===== src/rtl/kbd_scan_reader_pkg.sv =====
// Shared definitions for the 4x4 keypad scanner: FSM states, idle/reset
// patterns and small decode helpers.
package kbd_scan_reader_pkg;

  typedef enum logic [1:0] {
    ST_SCAN     = 2'd0,
    ST_DEBOUNCE = 2'd1,
    ST_HELD     = 2'd2,
    ST_RELEASE  = 2'd3
  } state_e;

  localparam logic [3:0] ROW_IDLE = 4'b1111;
  localparam logic [3:0] COL_RST  = 4'b1110;

  // True when exactly one bit of an active-low vector is asserted.
  function automatic logic one_low(input logic [3:0] v);
    logic [3:0] a;
    a = ~v;
    return (a != 4'd0) && ((a & (a - 4'd1)) == 4'd0);
  endfunction

  // Bit position of the (lowest) zero in an active-low vector.
  function automatic logic [1:0] low_index(input logic [3:0] v);
    logic [1:0] idx;
    idx = 2'd0;
    for (int i = 3; i >= 0; i--) begin
      if (!v[i]) idx = 2'(i);
    end
    return idx;
  endfunction

  function automatic logic [3:0] col_next(input logic [3:0] c);
    return {c[2:0], c[3]};
  endfunction

endpackage


===== src/rtl/kbd_scan_reader_cnt.sv =====
// Modulo-MOD prescaler; ceo_o pulses for one CE-qualified cycle per wrap.
module kbd_scan_reader_cnt #(
  parameter int BITS_NUM = 27,
  parameter int MOD      = 100000
) (
  input  logic clk_i,
  input  logic clr_i,
  input  logic ce_i,
  output logic ceo_o
);

  localparam logic [BITS_NUM-1:0] LAST = BITS_NUM'(MOD - 1);

  logic [BITS_NUM-1:0] cnt_q, cnt_d;

  always_comb begin
    cnt_d = cnt_q;
    if (ce_i) cnt_d = (cnt_q == LAST) ? '0 : cnt_q + BITS_NUM'(1);
  end

  always_ff @(posedge clk_i or posedge clr_i) begin
    if (clr_i) cnt_q <= '0;
    else       cnt_q <= cnt_d;
  end

  assign ceo_o = ce_i && (cnt_q == LAST);

endmodule


===== src/rtl/kbd_scan_reader.sv =====
// 4x4 keypad scanner: rotating active-low column drive, synchronized row
// sense, press/release debounce on prescaled scan ticks.
module kbd_scan_reader
  import kbd_scan_reader_pkg::*;
#(
  parameter int BITS_NUM = 27,
  parameter int MOD      = 100000,
  parameter int DEB_CNT  = 4
) (
  input  logic       CLK,
  input  logic       CLR,
  input  logic       CE,
  output logic [3:0] COL,
  input  logic [3:0] ROW,
  output logic [3:0] KEY,
  output logic       VALID,
  output logic       PRESSED
);

  localparam int            DW       = $clog2(DEB_CNT + 1);
  localparam logic [DW-1:0] DEB_LAST = DW'(DEB_CNT - 1);

  logic          tick;
  logic [3:0]    row_s1_q, row_s2_q;
  state_e        state_q, state_d;
  logic [3:0]    col_q, col_d;
  logic [3:0]    key_q, key_d;
  logic          valid_q, valid_d;
  logic          pressed_q, pressed_d;
  logic [3:0]    pat_q, pat_d;
  logic [DW-1:0] deb_q, deb_d;

  kbd_scan_reader_cnt #(
    .BITS_NUM(BITS_NUM),
    .MOD     (MOD)
  ) u_cnt (
    .clk_i(CLK),
    .clr_i(CLR),
    .ce_i (CE),
    .ceo_o(tick)
  );

  always_comb begin
    state_d   = state_q;
    col_d     = col_q;
    key_d     = key_q;
    valid_d   = 1'b0;
    pressed_d = pressed_q;
    pat_d     = pat_q;
    deb_d     = deb_q;
    if (tick) begin
      case (state_q)
        ST_SCAN: begin
          if (one_low(row_s2_q)) begin
            pat_d   = row_s2_q;
            deb_d   = '0;
            state_d = ST_DEBOUNCE;
          end else begin
            col_d = col_next(col_q);
          end
        end
        ST_DEBOUNCE: begin
          if (row_s2_q == pat_q) begin
            if (deb_q == DEB_LAST) begin
              key_d     = {low_index(pat_q), low_index(col_q)};
              valid_d   = 1'b1;
              pressed_d = 1'b1;
              state_d   = ST_HELD;
            end else begin
              deb_d = deb_q + DW'(1);
            end
          end else begin
            col_d   = col_next(col_q);
            state_d = ST_SCAN;
          end
        end
        ST_HELD: begin
          if (row_s2_q == ROW_IDLE) begin
            deb_d   = '0;
            state_d = ST_RELEASE;
          end
        end
        ST_RELEASE: begin
          // Any activity during release falls back to HELD; no re-acceptance.
          if (row_s2_q == ROW_IDLE) begin
            if (deb_q == DEB_LAST) begin
              pressed_d = 1'b0;
              col_d     = col_next(col_q);
              state_d   = ST_SCAN;
            end else begin
              deb_d = deb_q + DW'(1);
            end
          end else begin
            state_d = ST_HELD;
          end
        end
        default: state_d = ST_SCAN;
      endcase
    end
  end

  always_ff @(posedge CLK or posedge CLR) begin
    if (CLR) begin
      row_s1_q  <= ROW_IDLE;
      row_s2_q  <= ROW_IDLE;
      state_q   <= ST_SCAN;
      col_q     <= COL_RST;
      key_q     <= 4'h0;
      valid_q   <= 1'b0;
      pressed_q <= 1'b0;
      pat_q     <= ROW_IDLE;
      deb_q     <= '0;
    end else begin
      row_s1_q  <= ROW;
      row_s2_q  <= row_s1_q;
      state_q   <= state_d;
      col_q     <= col_d;
      key_q     <= key_d;
      valid_q   <= valid_d;
      pressed_q <= pressed_d;
      pat_q     <= pat_d;
      deb_q     <= deb_d;
    end
  end

  assign COL     = col_q;
  assign KEY     = key_q;
  assign VALID   = valid_q;
  assign PRESSED = pressed_q;

endmodule


===== config.mk =====
export PLATFORM = ihp-sg13g2
export DESIGN_NAME = kbd_scan_reader
export DESIGN_NICKNAME = d
export VERILOG_FILES = /design/src/rtl/kbd_scan_reader_pkg.sv /design/src/rtl/kbd_scan_reader_cnt.sv /design/src/rtl/kbd_scan_reader.sv
export SDC_FILE = /design/constraint.sdc
export NUM_CORES = 1
export LEC_CHECK = 0
export BUFFER_PORTS_ARGS = -buffer_cell sg13g2_buf_2
export CAP_MARGIN = 5
export CORE_MARGIN = 22
export CORE_UTILIZATION = 45
export DETAILED_ROUTE_END_ITERATION = 8
export PLACE_DENSITY = 0.6
export SLEW_MARGIN = 5
export SYNTH_ARGS = -nofsm -noshare
export SYNTH_HDL_FRONTEND = slang
export SYNTH_SLANG_ARGS = --single-unit

===== constraint.sdc =====
create_clock -name CLK -period 2.7 [get_ports CLK]
set_clock_uncertainty 0.2 [all_clocks]
set_input_delay 0.135 -clock CLK [delete_from_list [all_inputs] [get_ports CLK]]
set_output_delay 0.135 -clock CLK [all_outputs]
set_load 0.005 [all_outputs]

==> impl_metrics.env, run 1 <==
export IMPL_status="complete, but fails checks"
export IMPL_violations="negative hold slack"
export IMPL_dieArea_um2=21160
export IMPL_wl_per_cell_um=22.53
export IMPL_slowest_delay_ns=0.34
export IMPL_hold_violations=1
export IMPL_gp_congestion=0.4960
export IMPL_maxCapViolCount=0
export IMPL_r2r_start="u_cnt.cnt_q[0]"
export IMPL_grt_overflow_total=0
export IMPL_io_pins=17
export IMPL_h_tree_depth=3
export IMPL_whs_ns=-0.0008661
export IMPL_worst_pin_slew_ns=0.3088
export IMPL_clock_latency_ns=0.24
export IMPL_cts_tree="built"
export IMPL_post_place_ws_ns=0.7625
export IMPL_multiInputGateArea_um2=1838
export IMPL_endpoint="KEY[1]"
export IMPL_clk_pin_slew_ns=0.05
export IMPL_area_delta_synth_final_pct=9.123
export IMPL_yosysSeqAreaShare_pct=57.09
export IMPL_grt_pass1_vias=1912
export IMPL_critPathRequiredTime_ns=2.63
export IMPL_final_common_cell="dfrbpq_1"
export IMPL_totalPowerFinal_mw=1.544
export IMPL_switching_share_pct=15.54
export IMPL_cts_setup_buffers=0
export IMPL_rsz0062_at_grt="no"
export IMPL_dr_first_iter_drc_count=81
export IMPL_hold_class="reg -> reg"
export IMPL_tap_cells=0
export IMPL_worstPathCellList="dlygate4sd3_1, buf_2, and4_2, nand4_1, nor4_2, nand4_1, buf_1, nor4_1, a21o_1"
export IMPL_r2r_end="KEY[1]"
export IMPL_antennaDiodeCount=0
export IMPL_power_density_nw_per_um2=305.4
export IMPL_placementRows=26
export IMPL_wl_metal3_mm=3.059
export IMPL_combPwrFrac_pct=5.4
export IMPL_vias_per_cell=6.151
export IMPL_layout_min_cycle_time_ns=2.029
export IMPL_setup_tns_ns=0
export IMPL_ant_nets=0
export IMPL_syn_inst=245
export IMPL_vias=1753
export IMPL_maxSlewHeadroom_pct=87.69
export IMPL_die_w_um=145.5
export IMPL_dieHeight_um=145.5
export IMPL_critPathMaxFanout=6
export IMPL_dpl_hpwl_mm=4.709
export IMPL_wl_metal2_mm=3.312
export IMPL_rrSetupSlack_ns=0.76
export IMPL_critPathLaunch="CE"
export IMPL_ctsLongestPathBuffers=2
export IMPL_crit_path_top_delay_cell="dlygate4sd3_1"
export IMPL_slew_viol_final=0
export IMPL_endpoint_kind="flop"
export IMPL_ff2ff_path_depth=7
export IMPL_dr_wl_metal4_um=49
export IMPL_grt_max_degree=9
export IMPL_clock_root_buffer="buf_4"
export IMPL_critPathArrivalTime_ns=1.95
export IMPL_antenna_found_initial=0
export IMPL_cts_buffers=9
export IMPL_final_cell_mix="54 x dfrbpq_1, 21 x xnor2_1, 20 x nand2_1, 20 x inv_1, 18 x nor2_1"
export IMPL_criticalPathCategory="in -> reg"
export IMPL_ys_ff_latch=54
export IMPL_syn_avg_cell_area_um2=18.91
export IMPL_startpoint_type="input port"
export IMPL_syn_num_nets=252
export IMPL_p_clk_share_pct=18.7
export IMPL_yosysWarnings=1
export IMPL_fin_crit_sh_pct=75.13
export IMPL_grt_pass1_wl_mm=10.85
export IMPL_core_um2=9954
export IMPL_layout_setup_ws_ns=0.6714
export IMPL_clock_sinks=54
export IMPL_p_switching_mw=0.2400
export IMPL_max_freq_ghz=0.4930
export IMPL_post_route_cells_drive_above_1_share_pct=10.53
export IMPL_nFillCells=578
export IMPL_synthDistinctLibCells=30
export IMPL_first_pass_iters=6
export IMPL_seqCellArea_um2=2645
export IMPL_pwr_share_seq_pct=75.8
export IMPL_wl_mm=6.421
export IMPL_drv_fanout=0
export IMPL_cpMostUsedCell="nand4_1"
export IMPL_synth_cell_area_um2=4634
export IMPL_drc=0
export IMPL_port_buffers=16
export IMPL_p_int_mw=1.304
export IMPL_timing_final_setup_violations=0
export IMPL_grt_use_total_pct=4.488
export IMPL_power_leakage_nw=326.7
export IMPL_start_util_pct=46.55
export IMPL_ir_drop_v=0.002747
export IMPL_nets=292
worst min-delay path by stage:
stage                      from     endpoint  slack (ns)  cells past startpoint
finish              row_s1_q[0]  row_s2_q[0]     -0.0009                      0
global route        row_s1_q[0]  row_s2_q[0]       0.005                      0
CTS                 row_s1_q[0]  row_s2_q[0]       0.002                      0
detailed placement  row_s1_q[2]  row_s2_q[2]       -0.01                      0
global placement    row_s1_q[1]  row_s2_q[1]       -0.02                      0
floorplan           row_s1_q[0]  row_s2_q[0]       -0.02                      0
layer usage:
metal / up-vias / track usage [%] / share of wire, %
Metal4: 0 / 0 / 0.76
Metal5: - / 0 / 0
Metal1: 968 / - / -
Metal3: 14 / 7.599 / 48
Metal2: 771 / 10.71 / 52
power groups by stage:
stage          clock network, mW  registers, mW  logic, mW
4_1_cts                    0.301           1.17     0.0855
6_report                   0.290           1.17     0.0839
2_1_floorplan                  0           1.18     0.0602
5_1_grt                    0.330           1.17     0.0952
3_3_place_gp                   0           1.18     0.0768
3_5_place_dp                   0           1.19     0.0787
cells in the mapped netlist:
library cell | n | area share, %
a21o_1 | 5 | 1.4
a21oi_1 | 6 | 1.2
a22oi_1 | 1 | 0.23
and2_1 | 2 | 0.39
and3_1 | 1 | 0.27
and4_1 | 2 | 0.63
and4_2 | 2 | 0.70
buf_1 | 2 | 0.31
buf_4 | 1 | 0.31
buf_8 | 1 | 0.51
dfrbpq_1 | 54 | 57
inv_1 | 18 | 2.1
mux2_1 | 10 | 3.9
nand2_1 | 20 | 3.1
nand2b_1 | 7 | 1.4
nand3_1 | 15 | 2.9
nand3b_1 | 1 | 0.27
nand4_1 | 12 | 2.8
nor2_1 | 18 | 2.8
nor2b_1 | 3 | 0.59
nor3_1 | 7 | 1.4
nor3_2 | 1 | 0.35
nor4_1 | 9 | 2.1
nor4_2 | 1 | 0.47
o21ai_1 | 12 | 2.3
or2_1 | 2 | 0.39
or3_1 | 1 | 0.27
or4_1 | 1 | 0.31
xnor2_1 | 21 | 6.6
xor2_1 | 9 | 2.8
cell type report:
type	instances	share of cell area [%]
sequential	54	52.31
clock buffer	9	2.583
clock inverter	2	0.2153
multi-input combinational	169	36.35
timing repair buffer	33	6.602
inverter	18	1.938
sequential cells by signal, indices dropped and copies added, names as in the netlist:
register / flops
COL: 4
pat_q: 4
state_q: 2
deb_q: 3
row_s1_q: 4
KEY: 4
u_cnt.cnt_q: 27
VALID: 1
PRESSED: 1
row_s2_q: 4
kinds of logic after synthesis:
group | Yosys count | synth area share (%)
buffers and inverters | 22 | 3.250
AND/OR/NAND/NOR | 105 | 21.22
XOR/XNOR | 30 | 9.397
AO/OA/AOI/OAI | 24 | 5.128
multiplexers | 10 | 3.915
flip-flops | 54 | 57.09
per-stage QoR:
stage	util (%)	instances	cell area [um^2]	hold WS (ns)
CTS	50.80	285	5057	0.001865
detailed placement	48.23	267	4801	-0.01452
finish	50.80	285	5057	-0.0008661
global placement	48.23	267	4801	-0.01546
floorplan	-	245	4634	-0.01642
global route	50.80	285	5057	0.005359
timing repair:
action                                  in CTS  in global routing
hold endpoints to repair                    11                  0
resized for setup                            0                  0
endpoints found under the setup margin       0                  0
hold buffers                                 7                  0
worst max-delay path, delay by kind of cell:
kind | cells | cell delay (ns)
AO/OA/AOI/OAI | 1 | 0.10
buffers and inverters | 3 | 0.62
AND/OR/NAND/NOR | 5 | 1.10
(Power assumes the default switching activity.)
==> run 2, diff against run 1 <==
--- a/config.mk
+++ b/config.mk
@@ -10,7 +10,7 @@
 export CORE_MARGIN = 22
 export CORE_UTILIZATION = 45
 export DETAILED_ROUTE_END_ITERATION = 8
-export PLACE_DENSITY = 0.6
+export PLACE_DENSITY = 0.63
 export SLEW_MARGIN = 5
 export SYNTH_ARGS = -nofsm -noshare
 export SYNTH_HDL_FRONTEND = slang
==> constraint.sdc (replaced) <==
create_clock -name CLK -period 1.7 [get_ports CLK]
set_clock_uncertainty 0.2 [all_clocks]
set_input_delay 0.085 -clock CLK [delete_from_list [all_inputs] [get_ports CLK]]
set_output_delay 0.085 -clock CLK [all_outputs]
set_load 0.005 [all_outputs]
==> impl_metrics.env, run 2 (synthesis gave the netlist of run 1 again) <==
export IMPL_status="completed"
export IMPL_wl_metal2_mm=3.799
export IMPL_cpMostUsedCell="buf_1"
export IMPL_gp_congestion=0.4976
export IMPL_grt_use_total_pct=4.629
export IMPL_r2r_end="pat_q[1]"
export IMPL_maxSlewHeadroom_pct=89.46
export IMPL_start_util_pct=46.55
export IMPL_clock_latency_ns=0.23
export IMPL_clock_root_buffer="buf_4"
export IMPL_dr_wl_metal4_um=121
export IMPL_rrSetupSlack_ns=0.11
export IMPL_cts_tree="built"
export IMPL_crit_path_top_delay_cell="dfrbpq_1"
export IMPL_core_um2=9954
export IMPL_placementRows=26
export IMPL_clk_pin_slew_ns=0.05
export IMPL_max_freq_ghz=0.6275
export IMPL_dieArea_um2=21160
export IMPL_cp_num_buf_inv=3
export IMPL_startpoint_type="flop"
export IMPL_dieHeight_um=145.5
export IMPL_dr_first_iter_drc_count=133
export IMPL_h_tree_depth=3
export IMPL_largest_register_ffs=27
export IMPL_drc=0
export IMPL_first_pass_iters=4
export IMPL_antenna_found_initial=0
export IMPL_hold_violations=0
export IMPL_top_register="u_cnt.cnt_q"
export IMPL_ant_nets=0
export IMPL_post_route_cells_drive_above_1_share_pct=11.76
export IMPL_vias=1820
export IMPL_nFillCells=568
export IMPL_whs_endpoint="row_s2_q[0]"
export IMPL_grt_overflow_total=0
export IMPL_crit_family="simple AND/OR/NAND/NOR gates"
export IMPL_antennaDiodeCount=0
export IMPL_area_delta_synth_final_pct=14.10
export IMPL_layout_setup_ws_ns=0.1063
export IMPL_worst_pin_slew_ns=0.2644
export IMPL_whs_ns=0.001184
export IMPL_min_from="row_s1_q[0]"
export IMPL_ctsLongestPathBuffers=2
export IMPL_slowest_delay_ns=0.23
export IMPL_r2r_start="u_cnt.cnt_q[17]"
export IMPL_endpoint_kind="flop"
export IMPL_final_cell_mix="54 x dfrbpq_1, 21 x xnor2_1, 21 x buf_1"
export IMPL_worstPathCellList="nor4_1, nand2_1, nor4_2, buf_1, buf_1, nand3_1, buf_4, mux2_1"
export IMPL_critPathLaunch="u_cnt.cnt_q[17]"
export IMPL_critPathRequiredTime_ns=1.61
export IMPL_port_buffers=16
export IMPL_post_place_ws_ns=0.009163
export IMPL_grt_max_degree=9
export IMPL_wl_metal3_mm=2.700
export IMPL_drv_fanout=0
export IMPL_seqCellArea_um2=2645
export IMPL_io_pins=17
export IMPL_rsz0062_at_grt="no"
export IMPL_setup_tns_ns=0
export IMPL_min_path_cells=0
export IMPL_die_w_um=145.5
export IMPL_maxCapViolCount=0
export IMPL_grt_pass1_vias=1932
export IMPL_cts_buffers=9
export IMPL_timing_final_setup_violations=0
export IMPL_critPathArrivalTime_ns=1.51
export IMPL_power_leakage_nw=314.1
export IMPL_wl_per_cell_um=21.64
export IMPL_grt_pass1_wl_mm=11.33
export IMPL_vias_per_cell=5.948
export IMPL_dpl_hpwl_mm=4.937
export IMPL_nets=313
export IMPL_critPathMaxFanout=6
export IMPL_multiInputGateArea_um2=1853
export IMPL_clock_sinks=54
export IMPL_ir_drop_v=0.003709
export IMPL_fin_crit_sh_pct=93.75
export IMPL_wl_mm=6.622
export IMPL_hold_class="reg -> reg"
export IMPL_criticalPathCategory="reg -> reg"
export IMPL_layout_min_cycle_time_ns=1.594
export IMPL_ff2ff_path_depth=8
export IMPL_slew_viol_final=0
export IMPL_power_density_nw_per_um2=471.6
export IMPL_final_common_cell="dfrbpq_1"
export IMPL_tap_cells=0
-- run 2: changes by cell type in the layout (fill, tap and decap cells not counted), sizes merged --
cell	delta
buf	+16
dlygate4sd3	+5
-- run 2: power by group --
group / total [mW] / internal, mW / switching, mW
Sequential: 1.86 / 1.80 / 0.0558
Combinational: 0.184 / 0.112 / 0.0717
Clock: 0.451 / 0.199 / 0.252
-- run 2: metal layers --
metal   track usage, %  part of all wire, %
Metal2           12.17                   57
Metal4               0                  1.8
Metal5               0                    0
Metal3           6.990                   41
-- run 2: worst max-delay path by stage --
stage               slack, ns  cells past startpoint              end
finish                   0.11                      8         pat_q[1]
global route             0.01                      8         pat_q[0]
CTS                      0.01                      6         pat_q[1]
global placement         0.07                      6         pat_q[1]
detailed placement      0.009                      6         pat_q[1]
floorplan                0.12                      6  u_cnt.cnt_q[26]
-- run 2: what timing repair did --
| action | CTS | global route |
|---|---|---|
| setup buffers | 0 | 3 |
| hold buffers | 12 | 0 |
| gates resized for setup | 0 | 4 |
| setup endpoints to repair | 0 | 13 |
| endpoints found under the hold margin | 13 | 0 |
-- run 2: per-stage QoR --
| stage | instance area (um^2) | total power [mW] | std cells | util, % |
|---|---|---|---|---|
| finish | 5287 | 2.493 | 306 | 53.12 |
| floorplan | 4634 | 1.967 | 245 | - |
| CTS | 5233 | 2.506 | 303 | 52.57 |
| global route | 5287 | 2.586 | 306 | 53.12 |
| detailed placement | 4895 | 2.010 | 280 | 49.18 |
| global placement | 4895 | 2.011 | 280 | 49.18 |
-- run 2: layout make-up --
type | count | share of cell area [%]
inverter | 18 | 1.853
sequential | 54 | 50.03
clock buffer | 9 | 2.471
timing repair buffer | 54 | 10.40
multi-input combinational | 169 | 35.04
clock inverter | 2 | 0.2059
==> run 3, diff against run 2 <==
--- a/config.mk
+++ b/config.mk
@@ -5,8 +5,9 @@
 export SDC_FILE = /design/constraint.sdc
 export NUM_CORES = 1
 export LEC_CHECK = 0
-export BUFFER_PORTS_ARGS = -buffer_cell sg13g2_buf_2
+export BUFFER_PORTS_ARGS = -buffer_cell sg13g2_buf_1
 export CAP_MARGIN = 5
+export CORE_ASPECT_RATIO = 2
 export CORE_MARGIN = 22
 export CORE_UTILIZATION = 45
 export DETAILED_ROUTE_END_ITERATION = 8
==> impl_metrics.env, run 3 (synthesis gave the netlist of run 1 again) <==
export IMPL_maxSlewHeadroom_pct=87.85
export IMPL_clock_latency_ns=0.17
export IMPL_endpoint_kind="flop"
export IMPL_ctsLongestPathBuffers=2
export IMPL_h_tree_depth=3
export IMPL_ant_nets=0
export IMPL_ff2ff_path_depth=7
export IMPL_antenna_found_initial=0
export IMPL_grt_max_degree=9
export IMPL_wl_per_cell_um=23.26
export IMPL_dpl_hpwl_mm=5.710
export IMPL_status="completed"
export IMPL_cts_buffers=9
export IMPL_dpl_cell_count=290
export IMPL_fin_crit_sh_pct=93.39
export IMPL_rrSetupSlack_ns=0.11
export IMPL_criticalPathCategory="reg -> reg"
export IMPL_area_delta_synth_final_pct=15.97
export IMPL_timing_final_setup_violations=0
export IMPL_top_register="u_cnt.cnt_q"
export IMPL_cts_tree="built"
export IMPL_core_um2=10000
export IMPL_grt_pass1_vias=1839
export IMPL_hold_violations=0
export IMPL_slew_viol_final=0
export IMPL_rsz0062_at_grt="no"
export IMPL_start_util_pct=46.33
export IMPL_worst_pin_slew_ns=0.3047
export IMPL_grt_pass1_wl_mm=11.81
export IMPL_antennaDiodeCount=0
export IMPL_gp_congestion=0.4962
export IMPL_r2r_end="pat_q[3]"
export IMPL_clk_pin_slew_ns=0.03
export IMPL_port_buffers=16
export IMPL_ir_drop_v=0.004341
export IMPL_largest_register_ffs=27
export IMPL_drc=0
export IMPL_drv_fanout=0
export IMPL_critPathRequiredTime_ns=1.55
export IMPL_nets=320
export IMPL_tap_cells=0
export IMPL_power_density_nw_per_um2=508.0
export IMPL_min_from="row_s1_q[1]"
export IMPL_dieArea_um2=21710
export IMPL_layout_min_cycle_time_ns=1.588
export IMPL_vias=1918
export IMPL_whs_endpoint="row_s2_q[1]"
export IMPL_critPathMaxFanout=4
export IMPL_die_w_um=115.8
export IMPL_power_leakage_nw=317.0
export IMPL_startpoint_type="flop"
export IMPL_post_route_cells_drive_above_1_share_pct=6.390
export IMPL_r2r_start="u_cnt.cnt_q[0]"
export IMPL_first_pass_iters=6
export IMPL_vias_per_cell=6.128
export IMPL_placementRows=37
export IMPL_critPathArrivalTime_ns=1.44
export IMPL_grt_overflow_total=0
export IMPL_io_pins=17
export IMPL_final_common_cell="dfrbpq_1"
export IMPL_maxCapViolCount=0
export IMPL_max_freq_ghz=0.6299
export IMPL_layoutNonFillerInstCount=313
export IMPL_min_path_cells=0
export IMPL_wl_mm=7.279
export IMPL_hold_class="reg -> reg"
export IMPL_clock_root_buffer="buf_8"
export IMPL_clock_sinks=54
export IMPL_dieHeight_um=187.5
export IMPL_final_cell_mix="54 x dfrbpq_1, 44 x buf_1, 21 x xnor2_1"
export IMPL_dr_first_iter_drc_count=111
export IMPL_setup_tns_ns=0
export IMPL_grt_use_total_pct=4.968
run 3: cell types whose count changed in the layout (fill, tap and decap cells not counted), sizes merged:
cell / change
buf: +8
dlygate4sd3: -1
run 3: area by class of cell:
cell class	count	area (um^2)
timing repair buffer	61	558.8
fill	552	4629
multi-input combinational	169	1849
clock buffer	9	212.3
sequential	54	2645
clock inverter	2	10.89
inverter	18	97.98
run 3: routing by layer:
metal | track usage (%) | vias up | share of wire (%) | wire length, um
Metal1 | - | 1032 | - | -
Metal2 | 15.65 | 854 | 65 | 4703
Metal3 | 5.596 | 32 | 32 | 2334
Metal4 | 0 | 0 | 3.3 | 241
Metal5 | 0 | - | 0 | 0
run 3: power by group:
part	switching, mW	internal, mW
logic	0.0845	0.107
clock network	0.283	0.393
registers	0.0516	1.81
total	0.419	2.31
run 3: what timing repair did:
action	4_1_cts	5_1_grt
endpoints found under the setup margin	0	18
setup buffers	0	1
resized for setup	0	2
endpoints found under the hold margin	11	0
hold buffers	11	0
run 3: critical path: stages (launching register included):
cell      delay (ns)
dfrbpq_1        0.21
and4_2          0.21
nand4_1         0.15
nor4_2          0.17
buf_2           0.15
nand3_1         0.09
buf_1           0.13
mux2_1          0.15
run 3: worst max-delay path by stage:
stage,endpoint,cells after the start,slack (ns),startpoint
finish,pat_q[3],7,0.11,u_cnt.cnt_q[0]
global route,pat_q[3],7,0.001,u_cnt.cnt_q[0]
CTS,pat_q[3],7,0.07,u_cnt.cnt_q[0]
detailed placement,pat_q[3],7,0.08,u_cnt.cnt_q[0]
global placement,KEY[3],7,0.10,u_cnt.cnt_q[0]
floorplan,u_cnt.cnt_q[26],6,0.12,u_cnt.cnt_q[6]
run 3: stage by stage:
stage | hold slack [ns] | utilization [%] | setup WS, ns | power, mW | instance area, um^2
after CTS | 0.005111 | 53.46 | 0.07292 | 2.751 | 5347
after global routing | 0.01312 | 53.73 | 0.001426 | 2.826 | 5374
final | 0.003988 | 53.73 | 0.1124 | 2.730 | 5374
after global placement | -0.01566 | 49.43 | 0.1045 | 2.016 | 4944
after detailed placement | -0.01523 | 49.43 | 0.08020 | 2.024 | 4944
after floorplan | -0.06416 | - | 0.1244 | 1.967 | 4634
